**src/rtl/qar_timer_pkg.sv**
```systemverilog
// Shared constants for the qar timer peripheral: register word offsets,
// CTRL/STATUS bit positions and the default watchdog kick key.
package qar_timer_pkg;

    localparam logic [7:0] OFF_CTRL       = 8'd0;
    localparam logic [7:0] OFF_STATUS     = 8'd1;
    localparam logic [7:0] OFF_PRESCALE   = 8'd2;
    localparam logic [7:0] OFF_COUNT      = 8'd3;
    localparam logic [7:0] OFF_COMPARE    = 8'd4;
    localparam logic [7:0] OFF_WDT_LOAD   = 8'd5;
    localparam logic [7:0] OFF_WDT_KICK   = 8'd6;
    localparam logic [7:0] OFF_CAPTURE    = 8'd7;
    localparam logic [7:0] OFF_PWM_PERIOD = 8'd8;
    localparam logic [7:0] OFF_PWM_DUTY   = 8'd9;

    localparam int unsigned CTRL_TMR_EN = 0;
    localparam int unsigned CTRL_IRQ_EN = 1;
    localparam int unsigned CTRL_WDT_EN = 2;
    localparam int unsigned CTRL_PWM_EN = 3;
    localparam int unsigned CTRL_CAP_EN = 4;
    localparam int unsigned CTRL_W      = 5;

    localparam int unsigned ST_MATCH     = 0;
    localparam int unsigned ST_CAP_VALID = 1;
    localparam int unsigned ST_WDT_EXP   = 2;
    localparam int unsigned ST_CAP_OVR   = 3;
    localparam int unsigned ST_PWM_WRAP  = 4;
    localparam int unsigned ST_W         = 5;

    localparam logic [31:0] WDT_KEY_DEFAULT = 32'h0000_5A5A;

endpackage

```
**src/rtl/qar_timer_periph_if.sv**
```systemverilog
// qar_core data-bus slice seen by the timer peripheral (core is master).
interface qar_timer_periph_if #(
    parameter int unsigned ADDR_WIDTH = 6
);
    logic                  bus_valid;
    logic                  bus_we;
    logic [ADDR_WIDTH-1:0] bus_addr;
    logic [31:0]           bus_wdata;
    logic                  bus_ready;
    logic [31:0]           bus_rdata;

    modport master (
        output bus_valid, bus_we, bus_addr, bus_wdata,
        input  bus_ready, bus_rdata
    );

    modport slave (
        input  bus_valid, bus_we, bus_addr, bus_wdata,
        output bus_ready, bus_rdata
    );
endinterface

```
**src/rtl/qar_pwm_gen.sv**
```systemverilog
// PWM generator: free-running 0..PERIOD-1 counter with PERIOD/DUTY shadowed
// so new settings only take effect at a period boundary.
module qar_pwm_gen #(
    parameter int unsigned CNT_WIDTH = 32
) (
    input  logic                 clk,
    input  logic                 rst_n,
    input  logic                 en,
    input  logic [CNT_WIDTH-1:0] period,
    input  logic [CNT_WIDTH-1:0] duty,
    output logic                 pwm_out,
    output logic                 wrap
);

    logic [CNT_WIDTH-1:0] cnt;
    logic [CNT_WIDTH-1:0] period_sh;
    logic [CNT_WIDTH-1:0] duty_sh;
    logic                 at_end;

    assign at_end  = (period_sh != '0) && (cnt == period_sh - CNT_WIDTH'(1));
    assign wrap    = en & at_end;
    assign pwm_out = en & (period_sh != '0) & (cnt < duty_sh);

    // Counter and shadow registers; a zero shadow period keeps tracking the
    // live registers so a later non-zero PERIOD is not stuck behind a wrap
    // that can never happen.
    always_ff @(posedge clk) begin
        if (!rst_n) begin
            cnt       <= '0;
            period_sh <= '0;
            duty_sh   <= '0;
        end else if (!en || (period_sh == '0)) begin
            cnt       <= '0;
            period_sh <= period;
            duty_sh   <= duty;
        end else if (at_end) begin
            cnt       <= '0;
            period_sh <= period;
            duty_sh   <= duty;
        end else begin
            cnt <= cnt + CNT_WIDTH'(1);
        end
    end

endmodule

```
**src/rtl/qar_timer_periph.sv**
```systemverilog
// Memory-mapped timer peripheral: prescaled compare timer with IRQ, keyed
// watchdog, synchronised input capture and one PWM channel.
module qar_timer_periph
    import qar_timer_pkg::*;
#(
    parameter int unsigned ADDR_WIDTH = 6,
    parameter int unsigned CNT_WIDTH  = 32,
    parameter logic [31:0] WDT_KEY    = WDT_KEY_DEFAULT
) (
    input  logic               clk,
    input  logic               rst_n,
    qar_timer_periph_if.slave  bus,
    input  logic               capture_in,
    output logic               pwm_out,
    output logic               irq_timer,
    output logic               wdt_reset_req
);

    logic                 ready_q;
    logic [31:0]          rdata_q;
    logic [7:0]           word_off;
    logic                 access;
    logic                 wr_en;
    logic                 wr_ctrl, wr_status, wr_prescale, wr_count, wr_compare;
    logic                 wr_wdt_load, wr_kick, wr_period, wr_duty;

    logic [CTRL_W-1:0]    ctrl;
    logic [ST_W-1:0]      status;
    logic [ST_W-1:0]      st_set;
    logic [ST_W-1:0]      st_clr;
    logic [CNT_WIDTH-1:0] prescale, pre_cnt, count, compare;
    logic [CNT_WIDTH-1:0] wdt_load, wdt_cnt, capture;
    logic [CNT_WIDTH-1:0] pwm_period, pwm_duty;

    logic                 tick;
    logic                 timer_hit;
    logic                 match_now;
    logic                 wdt_start;
    logic                 wdt_kick;
    logic                 wdt_expire;
    logic [2:0]           cap_sync;
    logic                 cap_rise;
    logic                 pwm_wrap;
    logic [31:0]          rd_mux;
    logic                 unused_addr_lsbs;

    assign unused_addr_lsbs = &{1'b0, bus.bus_addr[1:0]};

    assign word_off = 8'(bus.bus_addr[ADDR_WIDTH-1:2]);
    assign access   = bus.bus_valid & ~ready_q;
    assign wr_en    = access & bus.bus_we;

    assign wr_ctrl     = wr_en && (word_off == OFF_CTRL);
    assign wr_status   = wr_en && (word_off == OFF_STATUS);
    assign wr_prescale = wr_en && (word_off == OFF_PRESCALE);
    assign wr_count    = wr_en && (word_off == OFF_COUNT);
    assign wr_compare  = wr_en && (word_off == OFF_COMPARE);
    assign wr_wdt_load = wr_en && (word_off == OFF_WDT_LOAD);
    assign wr_kick     = wr_en && (word_off == OFF_WDT_KICK);
    assign wr_period   = wr_en && (word_off == OFF_PWM_PERIOD);
    assign wr_duty     = wr_en && (word_off == OFF_PWM_DUTY);

    assign tick       = (pre_cnt >= prescale);
    assign timer_hit  = tick & ctrl[CTRL_TMR_EN];
    assign match_now  = timer_hit & (count == compare);
    assign wdt_start  = wr_ctrl & bus.bus_wdata[CTRL_WDT_EN] & ~ctrl[CTRL_WDT_EN];
    assign wdt_kick   = wr_kick & (bus.bus_wdata == WDT_KEY);
    assign wdt_expire = tick & ctrl[CTRL_WDT_EN] & ~wdt_kick & (wdt_cnt == CNT_WIDTH'(1));
    assign cap_rise   = cap_sync[1] & ~cap_sync[2] & ctrl[CTRL_CAP_EN];
    assign st_clr     = wr_status ? bus.bus_wdata[ST_W-1:0] : '0;

    assign bus.bus_ready = ready_q;
    assign bus.bus_rdata = rdata_q;
    assign irq_timer     = status[ST_MATCH] & ctrl[CTRL_IRQ_EN];
    assign wdt_reset_req = status[ST_WDT_EXP];

    // Hardware events that set STATUS bits this cycle.
    always_comb begin
        st_set               = '0;
        st_set[ST_MATCH]     = match_now;
        st_set[ST_CAP_VALID] = cap_rise;
        st_set[ST_WDT_EXP]   = wdt_expire;
        st_set[ST_CAP_OVR]   = cap_rise & status[ST_CAP_VALID];
        st_set[ST_PWM_WRAP]  = pwm_wrap;
    end

    // Register read multiplexer.
    always_comb begin
        rd_mux = '0;
        case (word_off)
            OFF_CTRL:       rd_mux = 32'(ctrl);
            OFF_STATUS:     rd_mux = 32'(status);
            OFF_PRESCALE:   rd_mux = 32'(prescale);
            OFF_COUNT:      rd_mux = 32'(count);
            OFF_COMPARE:    rd_mux = 32'(compare);
            OFF_WDT_LOAD:   rd_mux = 32'(wdt_load);
            OFF_CAPTURE:    rd_mux = 32'(capture);
            OFF_PWM_PERIOD: rd_mux = 32'(pwm_period);
            OFF_PWM_DUTY:   rd_mux = 32'(pwm_duty);
            default:        rd_mux = '0;
        endcase
    end

    // Bus handshake: one-cycle ready pulse, read data captured on accept.
    always_ff @(posedge clk) begin
        if (!rst_n) begin
            ready_q <= 1'b0;
            rdata_q <= '0;
        end else begin
            ready_q <= access;
            rdata_q <= (access && !bus.bus_we) ? rd_mux : '0;
        end
    end

    // Software-owned configuration registers.
    always_ff @(posedge clk) begin
        if (!rst_n) begin
            ctrl       <= '0;
            prescale   <= '0;
            compare    <= '0;
            wdt_load   <= '1;
            pwm_period <= '0;
            pwm_duty   <= '0;
        end else begin
            if (wr_ctrl)     ctrl       <= bus.bus_wdata[CTRL_W-1:0];
            if (wr_prescale) prescale   <= bus.bus_wdata[CNT_WIDTH-1:0];
            if (wr_compare)  compare    <= bus.bus_wdata[CNT_WIDTH-1:0];
            if (wr_wdt_load) wdt_load   <= bus.bus_wdata[CNT_WIDTH-1:0];
            if (wr_period)   pwm_period <= bus.bus_wdata[CNT_WIDTH-1:0];
            if (wr_duty)     pwm_duty   <= bus.bus_wdata[CNT_WIDTH-1:0];
        end
    end

    // Prescaler and compare timer; a software COUNT write beats a tick.
    always_ff @(posedge clk) begin
        if (!rst_n) begin
            pre_cnt <= '0;
            count   <= '0;
        end else begin
            if (!ctrl[CTRL_TMR_EN] || tick) pre_cnt <= '0;
            else                            pre_cnt <= pre_cnt + CNT_WIDTH'(1);

            if (wr_count)       count <= bus.bus_wdata[CNT_WIDTH-1:0];
            else if (match_now) count <= '0;
            else if (timer_hit) count <= count + CNT_WIDTH'(1);
        end
    end

    // Watchdog down-counter: reload on enable or valid kick, stop at zero.
    always_ff @(posedge clk) begin
        if (!rst_n) begin
            wdt_cnt <= '0;
        end else if (wdt_start || wdt_kick) begin
            wdt_cnt <= wdt_load;
        end else if (tick && ctrl[CTRL_WDT_EN] && (wdt_cnt != '0)) begin
            wdt_cnt <= wdt_cnt - CNT_WIDTH'(1);
        end
    end

    // Capture input synchroniser (two flops plus one for edge detect) and latch.
    always_ff @(posedge clk) begin
        if (!rst_n) begin
            cap_sync <= '0;
            capture  <= '0;
        end else begin
            cap_sync <= {cap_sync[1:0], capture_in};
            if (cap_rise) capture <= count;
        end
    end

    // STATUS: write-one-to-clear, with a same-cycle hardware set taking priority.
    always_ff @(posedge clk) begin
        if (!rst_n) status <= '0;
        else        status <= (status & ~st_clr) | st_set;
    end

    qar_pwm_gen #(
        .CNT_WIDTH (CNT_WIDTH)
    ) u_pwm (
        .clk     (clk),
        .rst_n   (rst_n),
        .en      (ctrl[CTRL_PWM_EN]),
        .period  (pwm_period),
        .duty    (pwm_duty),
        .pwm_out (pwm_out),
        .wrap    (pwm_wrap)
    );

endmodule
```
**src/flat_wrapper.sv**
```systemverilog
// flat-port wrapper written by rule: the top's interface ports become plain ports
module qar_timer_periph_flat import qar_timer_pkg::*;
#(
    parameter int unsigned ADDR_WIDTH = 6,
    parameter int unsigned CNT_WIDTH  = 32,
    parameter logic [31:0] WDT_KEY    = WDT_KEY_DEFAULT
)
  (clk, rst_n, capture_in, pwm_out, irq_timer, wdt_reset_req, bus_bus_valid, bus_bus_we, bus_bus_addr, bus_bus_wdata, bus_bus_ready, bus_bus_rdata);
  qar_timer_periph_if #(.ADDR_WIDTH(ADDR_WIDTH)) bus_i ();
  input  logic clk;
  input  logic rst_n;
  input  logic capture_in;
  output logic pwm_out;
  output logic irq_timer;
  output logic wdt_reset_req;
  input wire logic [$bits(bus_i.bus_valid)-1:0] bus_bus_valid;
  input wire logic [$bits(bus_i.bus_we)-1:0] bus_bus_we;
  input wire logic [$bits(bus_i.bus_addr)-1:0] bus_bus_addr;
  input wire logic [$bits(bus_i.bus_wdata)-1:0] bus_bus_wdata;
  output wire logic [$bits(bus_i.bus_ready)-1:0] bus_bus_ready;
  output wire logic [$bits(bus_i.bus_rdata)-1:0] bus_bus_rdata;
  assign bus_i.bus_valid = bus_bus_valid;
  assign bus_i.bus_we = bus_bus_we;
  assign bus_i.bus_addr = bus_bus_addr;
  assign bus_i.bus_wdata = bus_bus_wdata;
  assign bus_bus_ready = bus_i.bus_ready;
  assign bus_bus_rdata = bus_i.bus_rdata;
  qar_timer_periph #(.ADDR_WIDTH(ADDR_WIDTH), .CNT_WIDTH(CNT_WIDTH), .WDT_KEY(WDT_KEY)) u_core (.clk(clk), .rst_n(rst_n), .bus(bus_i), .capture_in(capture_in), .pwm_out(pwm_out), .irq_timer(irq_timer), .wdt_reset_req(wdt_reset_req));
endmodule
```
**config.mk**
```make
export PLATFORM = asap7
export DESIGN_NAME = qar_timer_periph_flat
export DESIGN_NICKNAME = d
export VERILOG_FILES = /design/src/rtl/qar_timer_pkg.sv /design/src/rtl/qar_timer_periph_if.sv /design/src/rtl/qar_pwm_gen.sv /design/src/rtl/qar_timer_periph.sv /design/src/flat_wrapper.sv
export SDC_FILE = /design/constraint.sdc
export NUM_CORES = 1
export LEC_CHECK = 0
export BUFFER_PORTS_ARGS = -buffer_cell BUFx2_ASAP7_75t_R
export CAP_MARGIN = 40
export CORE_ASPECT_RATIO = 0.5
export CORE_MARGIN = 0.5
export CORE_UTILIZATION = 44
export CORNER = TC
export CTS_CLUSTER_SIZE = 16
export DETAILED_ROUTE_END_ITERATION = 8
export GPL_TIMING_DRIVEN = 0
export PLACE_DENSITY = 0.61
export SYNTH_ARGS = -nofsm -noshare
export SYNTH_HDL_FRONTEND = slang
export SYNTH_SLANG_ARGS = --single-unit
export TNS_END_PERCENT = 20
```
**constraint.sdc**
```tcl
# times in ps, capacitances in fF
create_clock -name clk -period 1275 [get_ports clk]
set_input_delay 191.25 -clock clk [delete_from_list [all_inputs] [get_ports clk]]
set_output_delay 191.25 -clock clk [all_outputs]
set_load 0.5 [all_outputs]
```
## Word level (Yosys, flattened, before mapping)

Index checks and enable logic that the tools add are counted.

| word-level totals | value |
|---|---|
| register bits after elaboration | 430 |
| input bits | 43 |
| output and inout port bits | 36 |
| word-level logic and storage cells | 102 |

| cells by class | value |
|---|---|
| add/sub/neg operators | 5 |
| $lt $le $gt $ge | 2 |
| eq/ne operators | 13 |
| muxes and demuxes | 11 |
| bitwise logic cells | 25 |
| reductions and logical operators | 29 |

Operators by type and width:

| operator | count |
|---|---|
| $mux 32 | 9 |
| $pmux 32 s9 | 1 |
| $add 32x1->32 const B | 3 |
| $eq 32x32->1 | 2 |
| $reduce_bool 32->1 | 2 |
| $sub 32x1->32 const B | 2 |
| $eq 32x1->1 const B | 1 |
| $eq 32x15->1 const B | 1 |
| $ge 32x32->1 | 1 |
| $logic_not 32->1 | 1 |
| $lt 32x32->1 | 1 |
| $and 1x1->1 | 17 |
| $eq 4x3->1 const B | 4 |
| $logic_and 1x1->1 | 13 |
| $eq 4x2->1 const B | 2 |
| $eq 4x4->1 const B | 2 |
| $logic_not 8->1 | 1 |
| $and 5x5->5 | 1 |
| $mux 5 | 1 |
| $not 1->1 | 5 |
| $not 5->5 | 1 |
| $or 5x5->5 | 1 |
| $eq 4x1->1 const B | 1 |
| $reduce_bool 2->1 | 2 |
| other kinds (6) | 10 |

## Logic depth before layout (Yosys ltp)

Gate-level depths: netlist (run 1).

| depth | value |
|---|---|
| word-level depth | 9 |
| gate-level depth with buffers | 13 |
| depth with buffers taken out | 9 |

## Cells and area by module

Synthesis (run 1) repeated with hierarchy kept, for this count alone.

| unflattened totals | value |
|---|---|
| cells, all modules | 2577 |
| area, all modules | 334.524 sq um |

Modules (own cells, without submodules):

| module | times used | cells an instance | area an instance (sq um) | seq. area each (sq um) |
|---|---|---|---|---|
| qar_timer_periph | 1 | 1909 | 249.391 | 97.394 |
| qar_pwm_gen | 1 | 668 | 85.133 | 27.994 |

## Worst setup path after synthesis (run 1)

OpenSTA, ideal clock, no wires.

| timing path | value |
|---|---|
| kind | reg-to-output |
| start | register u_core.u_pwm.period_sh[6] |
| end | output pwm_out |
| arrival time | 390.6 ps |
| data required time | 1083.8 ps |
| slack | 693.2 ps |
| stages on the path, launching flop included | 11 |
| path buffers | 3 |
| cells stage by stage | DFFHQNx1 -> AND4x1 -> AND3x1 -> BUFx2 -> AND3x1 -> AND4x1 -> AND2x2 -> NOR2x1 -> BUFx2 -> BUFx2 -> OA211x2 |

| on the way | value |
|---|---|
| word-level cells in the longest chain between the ends | 3 |

Ends and longest elaborated chain:

| item | RTL line | source |
|---|---|---|
| start: declaration | qar_pwm_gen.sv:16 | `logic [CNT_WIDTH-1:0] period_sh;` |
| start signal: assignment | qar_pwm_gen.sv:34 | `period_sh <= period;` |
| start signal: assignment | qar_pwm_gen.sv:38 | `period_sh <= period;` |
| $reduce_bool 32->1 | qar_pwm_gen.sv:22 | `assign pwm_out = en & (period_sh != '0) & (cnt < duty_sh);` |
| $and 1x1->1 (2 in series) | qar_pwm_gen.sv:22 |  |
| end: declaration | flat_wrapper.sv:13 | `output logic pwm_out;` |

No other way between the ends.

## Worst setup path after layout (run 1)

Same ends and word-level chain as after synthesis.

==> summary.md, run 1 <==
| Metric | Value |
|---|---|
| Status | `completed` |
| H-tree levels | `1` |
| Measured slew at the worst slew-check pin | `159 ps` |
| Leakage | `369 nW` |
| Hold WC Path Type | `reg -> reg` |
| Final-report hold violation count | `0` |
| HPWL Detailed | `7.37 mm` |
| Critical path arrival | `570 ps` |
| Compound-Gate Fraction of Synth Area | `25.2%` |
| RePlAce Congestion | `0.599` |
| Clk slew on worst S/H paths | `17 ps` |
| Max-slew headroom | `50.4%` |
| Max Slew Vio Count | `0` |
| Crit path from | `u_core.u_pwm.period_sh[6]$_SDFFE_PN0P_` |
| RSZ-0062 raised after global routing | `false` |
| CTS tree | `built` |
| Post-Syn Instances | `2553` |
| Layout Cells excl Fill | `2834` |
| Critical setup path kind | `reg -> out` |
| Hold Buf Count CTS | `0` |
| Grt ovf | `0` |
| Total power | `780 µW` |
| Clock Skew | `13.1 ps` |
| Initial DRC count | `621` |
| Vias in the first global route | `21300` |
| Peak supply drop | `1.09 mV` |
| XOR/XNOR Fraction of Synth Area | `7.01%` |
| TNS Setup | `0 ps` |
| Top post-synthesis cells by area | `DFFHQNx1, OA211x2, NAND2x1` |
| Synth Flop Type | `DFFHQNx1` |
| Cell count after placement | `2802` |
| Largest family of logic cells by synthesized area | `compound AO/OA/AOI/OAI gates` |
| Post-synthesis adder-cell area fraction | `0.553%` |
| Power Dens Cells | `2220 mW/mm²` |
| Reg2reg start | `u_core.u_pwm.period_sh[2]$_SDFFE_PN0P_` |
| Initial core utilization | `44.7%` |
| Register bit total from synthesis | `430` |
| Ys Warns | `1` |
| Remaining antenna violation count | `0` |
| ANT cells | `0` |
| Pre-antenna DRT Iters | `4` |
| Cell variety after synth | `40` |
| Port buffer count | `71` |
| Die height | `20.4 µm` |
| Flop2flop setup slack | `689 ps` |
| Minimum clock period | `762 ps` |
| Hold slack | `45.7 ps` |
| Worst R2R End | `u_core.u_pwm.duty_sh[23]$_SDFFE_PN0P_` |
| Crit. End Element | `output port` |
| R2R depth | `12` |
| Netlist area before placement | `332 µm²` |
| DRC Markers | `0` |
| M4 wire length | `1.09 mm` |
| Period Utilization, post-route | `59.7%` |
| Post_cts resized | `0` |
| Sequential fraction of the synthesis area | `37.8%` |
| Vias | `25400` |
| TritonCTS buffer count | `30` |
| Top-count cell post-synth | `DFFHQNx1` |
| Die W | `39.8 µm` |
| Routed length on M3 | `4.24 mm` |
| Startpoint Class | `register` |
| Average wire per standard cell | `3.35 µm` |
| Root buffer cell | `BUFx8` |
| Nets | `2699` |
| Via/cell ratio | `8.95` |
| First-pass GRT wire length | `13.3 mm` |
| Post-synth top area share | `37.8%` |
| Highest Clock Rate | `1310 MHz` |
| Share of cells above drive strength 1 | `36.4%` |
| Net Count, Synth | `2596` |
| Max Root-Sink Buffers | `3` |
| Layout area overhead | `6.02%` |
| Gr usage total | `13.7%` |
| Postcts setup bufs | `0` |
| Avg Synthesized Cell Area | `0.130 µm²` |
| CTS Sinks | `430` |
| Commonest cells post-synth | `DFFHQNx1, INVx1, NAND2x1` |
| CP max FO | `10` |
| Core Area | `743 µm²` |
| Row cnt | `71` |
| Final setup vio count | `0` |
| Pre-CTS WS | `627 ps` |
| Ys async rst share | `0%` |
| Simple-gate share of the synthesized area | `20.9%` |
| Max-cap violations | `0` |
| Clock Latency Late Sink | `106 ps` |
| Wl on M2 | `3.98 mm` |
| Setup ws final | `513 ps` |
| Final wirelength | `9.49 mm` |
| CP required | `1084 ps` |
| Crit path capture | `pwm_out` |
| Die area | `814 µm²` |
| Largest net degree at the start of global routing | `17` |
| Area leader, netlist | `DFFHQNx1` |
| Num ports | `79` |
worst min path at each step:
stage                                        startpoint                             to  slack (ps)  cells after the start
final                     u_core.cap_sync[0]$_SDFF_PN0_  u_core.cap_sync[1]$_SDFF_PN0_          46                      1
after global placement    u_core.cap_sync[0]$_SDFF_PN0_  u_core.cap_sync[1]$_SDFF_PN0_          49                      1
after global routing      u_core.cap_sync[0]$_SDFF_PN0_  u_core.cap_sync[1]$_SDFF_PN0_          48                      1
after detailed placement  u_core.cap_sync[0]$_SDFF_PN0_  u_core.cap_sync[1]$_SDFF_PN0_          50                      1
after floorplan           u_core.cap_sync[0]$_SDFF_PN0_  u_core.cap_sync[1]$_SDFF_PN0_          49                      1
after CTS                 u_core.cap_sync[0]$_SDFF_PN0_  u_core.cap_sync[1]$_SDFF_PN0_          50                      1
state kept, by name, indices dropped and copies added, names as in the netlist, 3 cells and up:
register	count
u_core.ctrl	5
u_core.pwm_period	32
u_core.pre_cnt	32
u_core.compare	32
u_core.prescale	32
u_core.cap_sync	3
u_core.u_pwm.period_sh	32
u_core.wdt_cnt	32
u_core.capture	32
u_core.count	32
u_core.wdt_load	32
u_core.u_pwm.duty_sh	32
u_core.status	5
u_core.bus.bus_rdata	32
u_core.u_pwm.cnt	32
u_core.pwm_duty	32
critical path: stages (launching register included):
cell      delay (ps)
DFFHQNx1          73
AND4x1            48
AND3x1            34
BUFx2             35
AND3x1            37
AND4x1            40
AND2x2            30
NOR2x1            20
BUFx2             41
BUFx2             38
OA211x2           43
BUFx2             19
report_power, final:
group	switching, mW	internal (mW)
clock network	0.144	0.160
registers	0.00375	0.406
logic	0.0389	0.0269
total	0.187	0.593
per-stage QoR:
stage	area (µm²)	util, %
finish	352	47.3
global route	352	47.3
CTS	352	47.3
detailed placement	342	46.1
global placement	342	46.1
floorplan	332	-
layout make-up:
type	count	area [µm²]
Sequential cell	430	125
Clock buffer	32	9.62
Timing Repair Buffer	71	5.18
Buffer	207	15.1
Inverter	303	13.3
Fill cell	3809	391
Multi-Input combinational cell	1613	178
Tap cell	178	5.19
kinds of logic after synthesis:
| family | count (synthesis) |
|---|---|
| AOI/OAI and AO/OA | 701 |
| DFF | 430 |
| buffers and inverters | 510 |
| and+or+nand+nor | 753 |
| adders and majority gates | 14 |
| xor gates and xnor gates | 145 |
layer usage:
layer  GRT usage (%)  up-vias  share of wire [%]
M7                 0        -                  0
M6                 0        0                  0
M5              1.42        0                1.8
M4              3.36      210                 12
M3              25.7     1863                 45
M2              36.0    14200                 42
M1                 -     9148                  -
placed cells by master, fill, tap and decap left out, drive strengths merged, types with 2 or more instances in the layout:
cell type	n
NOR2	65
AOI21	50
OA22	61
OA31	4
AND2	55
OR4	41
OR2	41
MAJ	14
AOI221	3
OA222	35
INV	303
AOI22	5
AO21	134
BUF	310
AND3	111
AO221	13
AO211	3
XNOR2	110
OR5	16
OAI21	25
AO32	36
NAND3	8
OAI22	16
AO222	3
AO22	16
AND4	43
OR3	84
OA211	245
OA21	49
AND5	29
NOR3	2
DFFHQN	430
NAND2	258
XOR2	35
(Power assumes the default switching activity.)
==> inputs of run 2 (changes only) <==
--- a/config.mk
+++ b/config.mk
@@ -5,6 +5,7 @@
 export SDC_FILE = /design/constraint.sdc
 export NUM_CORES = 1
 export LEC_CHECK = 0
+export ABC_AREA = 1
 export BUFFER_PORTS_ARGS = -buffer_cell BUFx2_ASAP7_75t_R
 export CAP_MARGIN = 40
 export CORE_ASPECT_RATIO = 0.5
@@ -14,7 +15,7 @@
 export CTS_CLUSTER_SIZE = 16
 export DETAILED_ROUTE_END_ITERATION = 8
 export GPL_TIMING_DRIVEN = 0
-export PLACE_DENSITY = 0.61
+export PLACE_DENSITY = 0.63
 export SYNTH_ARGS = -nofsm -noshare
 export SYNTH_HDL_FRONTEND = slang
 export SYNTH_SLANG_ARGS = --single-unit
==> constraint.sdc (replaced) <==
# times in ps, capacitances in fF
create_clock -name clk -period 620 [get_ports clk]
set_input_delay 93 -clock clk [delete_from_list [all_inputs] [get_ports clk]]
set_output_delay 93 -clock clk [all_outputs]
set_load 0.5 [all_outputs]
==> summary.md, run 2 <==
| Metric | Value |
|---|---|
| Core Area | `842 µm²` |
| Grt ovf | `0` |
| Commonest cells post-synth | `INVx1, DFFHQNx1, NAND2x1` |
| Layout fillers | `4323` |
| Commonest non-fill, non-tap cell in the layout | `INVx1` |
| Minimum clock period | `566 ps` |
| First-pass GRT wire length | `14.5 mm` |
| Largest net degree at the start of global routing | `17` |
| Cell variety after synth | `41` |
| Netlist area before placement | `372 µm²` |
| Clock Power Share | `38.0%` |
| Critical Path, Cell by Cell | `NAND2x2 -> NOR2x2 -> NAND2x1 -> NOR2x2 -> NAND3x1 -> INVx1 -> NAND2x1 -> NAND2x1 -> OR3x1 -> AO21x1 -> NOR2x1 -> BUFx2` |
| Via/cell ratio | `8.09` |
| Psw | `410 µW` |
| Post-Syn Instances | `3092` |
| Share of cells above drive strength 1 | `26.6%` |
| Final-report hold violation count | `0` |
| Net Count, Synth | `3135` |
| CTS tree | `built` |
| Top post-synthesis cells by area | `DFFHQNx1, NAND2x1, INVx1` |
| TNS Setup | `0 ps` |
| Clk slew on worst S/H paths | `14 ps` |
| Gr usage total | `13.3%` |
| Internal power | `1.22 mW` |
| Register bit total from synthesis | `430` |
| Most frequent cells in the layout | `INVx1, DFFHQNx1, NAND2x1` |
| Final setup vio count | `0` |
| CTS Sinks | `430` |
| CP max stage cell | `DFFHQNx1` |
| Crit. End Element | `output port` |
| Ys Warns | `1` |
| Cell repeated most along the worst path | `NAND2x1` |
| Root buffer cell | `BUFx8` |
| Post-DP Area | `383 µm²` |
| Row cnt | `76` |
| Max Root-Sink Buffers | `3` |
| Status | `completed` |
| Die height | `21.6 µm` |
| CP required | `527 ps` |
| DRC Markers | `0` |
| Ys async rst share | `0%` |
| Clock Skew | `13.5 ps` |
| Power Dens Cells | `4150 mW/mm²` |
| RSZ-0062 raised after global routing | `false` |
| Hold WC Path Type | `in -> reg` |
| Final Cell Area | `393 µm²` |
| Avg Synthesized Cell Area | `0.120 µm²` |
| Area leader, netlist | `DFFHQNx1` |
| Remaining antenna violation count | `0` |
| Final Util | `46.7%` |
| Hold Buf Count CTS | `1` |
| HPWL Detailed | `8.08 mm` |
| Leakage | `399 nW` |
| Combinational share of power | `10.5%` |
| Initial core utilization | `44.2%` |
| CP top delay family | `simple AND/OR/NAND/NOR gates` |
| Postcts setup bufs | `0` |
| CP bufs+invs | `2` |
| Clock Latency Late Sink | `108 ps` |
| Average wire per standard cell | `3.01 µm` |
| Top-count cell post-synth | `INVx1` |
| Startpoint Class | `register` |
| Num ports | `79` |
| Vias | `27400` |
| Max-cap violations | `0` |
| Vias in the first global route | `23700` |
| Critical setup path kind | `reg -> out` |
| Final wirelength | `10.2 mm` |
| Synth Flop Type | `DFFHQNx1` |
| Pre-antenna DRT Iters | `5` |
| Highest Clock Rate | `1770 MHz` |
| Initial DRC count | `719` |
| Layout area overhead | `5.59%` |
| TritonCTS buffer count | `30` |
| Sequential fraction of the synthesis area | `33.7%` |
| RePlAce Congestion | `0.645` |
| Nets | `3243` |
| Die W | `42.1 µm` |
| Max-slew headroom | `63.5%` |
| H-tree levels | `1` |
| Max Slew Vio Count | `0` |
| Part of the power in registers | `51.5%` |
| Die area | `909 µm²` |
| Switching Share | `25.1%` |
| Crit path largest cell delay | `74 ps` |
| Measured slew at the worst slew-check pin | `117 ps` |
| Post_cts resized | `0` |
| Post-synth top area share | `33.7%` |
| Port buffer count | `75` |
| Critical path arrival | `473 ps` |
| CP max FO | `10` |
| Period Utilization, post-route | `91.3%` |
| Peak supply drop | `1.70 mV` |
| ANT cells | `0` |
run 2: worst min-delay path, delay by kind of cell:
kind	cells	cell delay (ps)
simple gates	2	26
buf+inv	1	15
run 2: final cells by class:
class | count | area, µm² | share of cell area [%]
Multi-Input combinational cell | 1981 | 212 | 53.8
Sequential cell | 430 | 125 | 31.9
Inverter | 511 | 22.4 | 5.69
Buffer | 170 | 12.9 | 3.29
Clock buffer | 31 | 9.30 | 2.37
Tap cell | 191 | 5.57 | 1.42
Timing Repair Buffer | 76 | 5.54 | 1.41
Clock inverter | 1 | 0.379 | 0.0965
run 2: power by group through the flow:
stage | clock (mW) | combinational (mW) | sequential [mW]
6_report | 0.620 | 0.171 | 0.840
5_1_grt | 0.648 | 0.175 | 0.838
4_1_cts | 0.624 | 0.168 | 0.840
3_5_place_dp | 0 | 0.168 | 0.865
3_3_place_gp | 0 | 0.167 | 0.865
2_1_floorplan | 0 | 0.133 | 0.864
run 2: worst paths after layout:
kind	start	end	slack, ps	cells past startpoint
worst min-delay path	bus_bus_valid	u_core.bus.bus_ready$_SDFF_PN0_	16	3
worst min register to register	u_core.cap_sync[0]$_SDFF_PN0_	u_core.cap_sync[1]$_SDFF_PN0_	50	1
worst max register to register	u_core.u_pwm.period_sh[1]$_SDFFE_PN0P_	u_core.u_pwm.cnt[6]$_SDFF_PP0_	133	16
worst max-delay path	u_core.u_pwm.period_sh[1]$_SDFFE_PN0P_	pwm_out	54	12
run 2: cell families (layout without fill, tap and decap cells):
kind of cell | Yosys count | in the layout | synth area share, %
xor+xnor | 146 | 146 | 6.30
simple gates | 1090 | 1090 | 28.0
compound gates | 734 | 734 | 22.2
flops | 430 | 430 | 33.7
buf+inv | 681 | 789 | 9.49
fa+ha+maj | 11 | 11 | 0.388
run 2: per-stage QoR:
stage | cells | setup slack [ps] | power [mW] | hold slack (ps)
6_report | 3391 | 53.9 | 1.63 | 16.1
5_1_grt | 3391 | 30.3 | 1.66 | 13.6
4_1_cts | 3391 | 47.7 | 1.63 | 10.5
3_5_place_dp | 3358 | 134 | 1.03 | 50.1
3_3_place_gp | 3358 | 132 | 1.03 | 49.4
2_1_floorplan | 3092 | 205 | 0.997 | 48.7
run 2: metal layers:
| layer | part of all wire [%] | wire length (µm) | global-route usage (%) | vias to the layer above |
|---|---|---|---|---|
| M2 | 40 | 4050 | 32.6 | 15000 |
| M1 | - | - | - | 10300 |
| M7 | 0 | 0 | 0 | - |
| M3 | 46 | 4650 | 26.0 | 1931 |
| M5 | 2.0 | 209 | 1.52 | 8 |
| M4 | 13 | 1300 | 4.99 | 228 |
| M6 | 0.049 | 5 | 0 | 0 |
==> inputs of run 3 (changes only) <==
--- a/config.mk
+++ b/config.mk
@@ -8,14 +8,13 @@
 export ABC_AREA = 1
 export BUFFER_PORTS_ARGS = -buffer_cell BUFx2_ASAP7_75t_R
 export CAP_MARGIN = 40
-export CORE_ASPECT_RATIO = 0.5
 export CORE_MARGIN = 0.5
 export CORE_UTILIZATION = 44
 export CORNER = TC
 export CTS_CLUSTER_SIZE = 16
 export DETAILED_ROUTE_END_ITERATION = 8
 export GPL_TIMING_DRIVEN = 0
-export PLACE_DENSITY = 0.63
+export PLACE_DENSITY = 0.61
 export SYNTH_ARGS = -nofsm -noshare
 export SYNTH_HDL_FRONTEND = slang
 export SYNTH_SLANG_ARGS = --single-unit
==> constraint.sdc (replaced) <==
# times in ps, capacitances in fF
create_clock -name clk -period 635 [get_ports clk]
set_input_delay 95.25 -clock clk [delete_from_list [all_inputs] [get_ports clk]]
set_output_delay 95.25 -clock clk [all_outputs]
set_load 0.5 [all_outputs]
==> summary.md, run 3 (synthesis gave the netlist of run 2 again) <==
| Metric | Value |
|---|---|
| Post_cts resized | `0` |
| Largest net degree at the start of global routing | `17` |
| Most frequent cells in the layout | `INVx1, DFFHQNx1, NAND2x1` |
| Max-cap violations | `0` |
| Clock Skew | `12.8 ps` |
| Die height | `30.1 µm` |
| Highest Clock Rate | `1770 MHz` |
| Crit. End Element | `output port` |
| Num ports | `79` |
| Max Root-Sink Buffers | `3` |
| TNS Setup | `0 ps` |
| RSZ-0062 raised after global routing | `false` |
| Vias in the first global route | `24500` |
| Final setup vio count | `0` |
| Postcts setup bufs | `0` |
| Clk slew on worst S/H paths | `15 ps` |
| Critical setup path kind | `reg -> out` |
| HPWL Detailed | `8.44 mm` |
| Initial DRC count | `683` |
| Final-report hold violation count | `0` |
| Clock Latency Late Sink | `107 ps` |
| Hold Buf Count CTS | `0` |
| Nets | `3242` |
| Share of cells above drive strength 1 | `26.6%` |
| CTS Sinks | `430` |
| Gr usage total | `13.9%` |
| Final wirelength | `10.6 mm` |
| Hold slack | `11.8 ps` |
| Port buffer count | `75` |
| CP max FO | `10` |
| Critical path arrival | `469 ps` |
| Die W | `30.1 µm` |
| WHS Path Cells | `2` |
| Measured slew at the worst slew-check pin | `115 ps` |
| Via/cell ratio | `7.90` |
| Period Utilization, post-route | `88.8%` |
| Max-slew headroom | `64.0%` |
| H-tree levels | `1` |
| Commonest non-fill, non-tap cell in the layout | `INVx1` |
| Root buffer cell | `BUFx8` |
| R2R depth | `14` |
| CTS tree | `built` |
| DRC Markers | `0` |
| Power Dens Cells | `4040 mW/mm²` |
| Max Slew Vio Count | `0` |
| Vias | `27400` |
| Layout area overhead | `6.15%` |
| Setup ws final | `70.9 ps` |
| Startpoint Class | `register` |
| Die area | `905 µm²` |
| TritonCTS buffer count | `30` |
| Core Area | `838 µm²` |
| Peak supply drop | `2.82 mV` |
| Minimum clock period | `564 ps` |
| Initial core utilization | `44.4%` |
| Leakage | `399 nW` |
| Average wire per standard cell | `3.07 µm` |
| Grt M4 use | `4.42%` |
| Row cnt | `107` |
| ANT cells | `0` |
| GR Util M3 | `29.2%` |
| GRT busiest layer | `M2` |
| Pre-antenna DRT Iters | `5` |
| Status | `completed` |
| RePlAce Congestion | `0.631` |
| M2 usage | `31.1%` |
| First-pass GRT wire length | `15.1 mm` |
| Grt ovf | `0` |
| Remaining antenna violation count | `0` |
| Hold WC Path Type | `in -> reg` |
| CP required | `540 ps` |
| Pre-CTS WS | `150 ps` |
==> run 3: changes by cell type in the layout (fill, tap and decap cells not counted) <==
cell,delta
BUFx16f,+1
CKINVDCx11,-1
BUFx2,-1
==> run 3: critical path, stage by stage (launching register included) <==
cell and delay, ps:
DFFHQNx1 74, NAND2x2 31, NOR2x2 35, NAND2x1 28, NOR2x2 24, NAND3x1 29
INVx1 18, NAND2x1 15, NAND2x1 15, OR3x1 34, AO21x1 25, NOR2x1 11
BUFx2 18
==> run 3: layout make-up <==
cell class                 instances  area, µm²
sequential                       430        125
tap                              268       7.81
inverter                         511       22.4
clock buffer                      32       9.62
multi-input combinational       1981        212
buffer                           170       12.9
timing repair buffer              75       5.47
fill                            4375        443
==> run 3: metrics by stage <==
step                area [µm²]  utilization [%]  std cells  power, mW
detailed placement         386             46.0       3435       1.01
finish                     395             47.2       3467       1.60
CTS                        395             47.2       3467       1.60
floorplan                  372                -       3092      0.973
global placement           386             46.0       3435       1.01
global route               395             47.2       3467       1.63
==> run 3: routing by layer <==
metal  part of all wire (%)  routed length [µm]
M2                       36                3790
M3                       49                5200
M6                     0.15                  16
M4                       12                1280
M7                        0                   0
M5                      3.3                 355
==> run 3: report_power, final <==
part	internal (mW)	switching, mW
combinational	0.0634	0.104
clock	0.321	0.287
sequential	0.815	0.00487
total	1.20	0.396
==> run 3: worst paths after layout <==
check,endpoint,startpoint,slack (ps)
worst max-delay path,pwm_out,u_core.u_pwm.period_sh[1]$_SDFFE_PN0P_,71
worst max register to register,u_core.u_pwm.cnt[19]$_SDFF_PP0_,u_core.u_pwm.period_sh[1]$_SDFFE_PN0P_,155
worst min register to register,u_core.cap_sync[1]$_SDFF_PN0_,u_core.cap_sync[0]$_SDFF_PN0_,45
worst min-delay path,u_core.cap_sync[0]$_SDFF_PN0_,capture_in,12
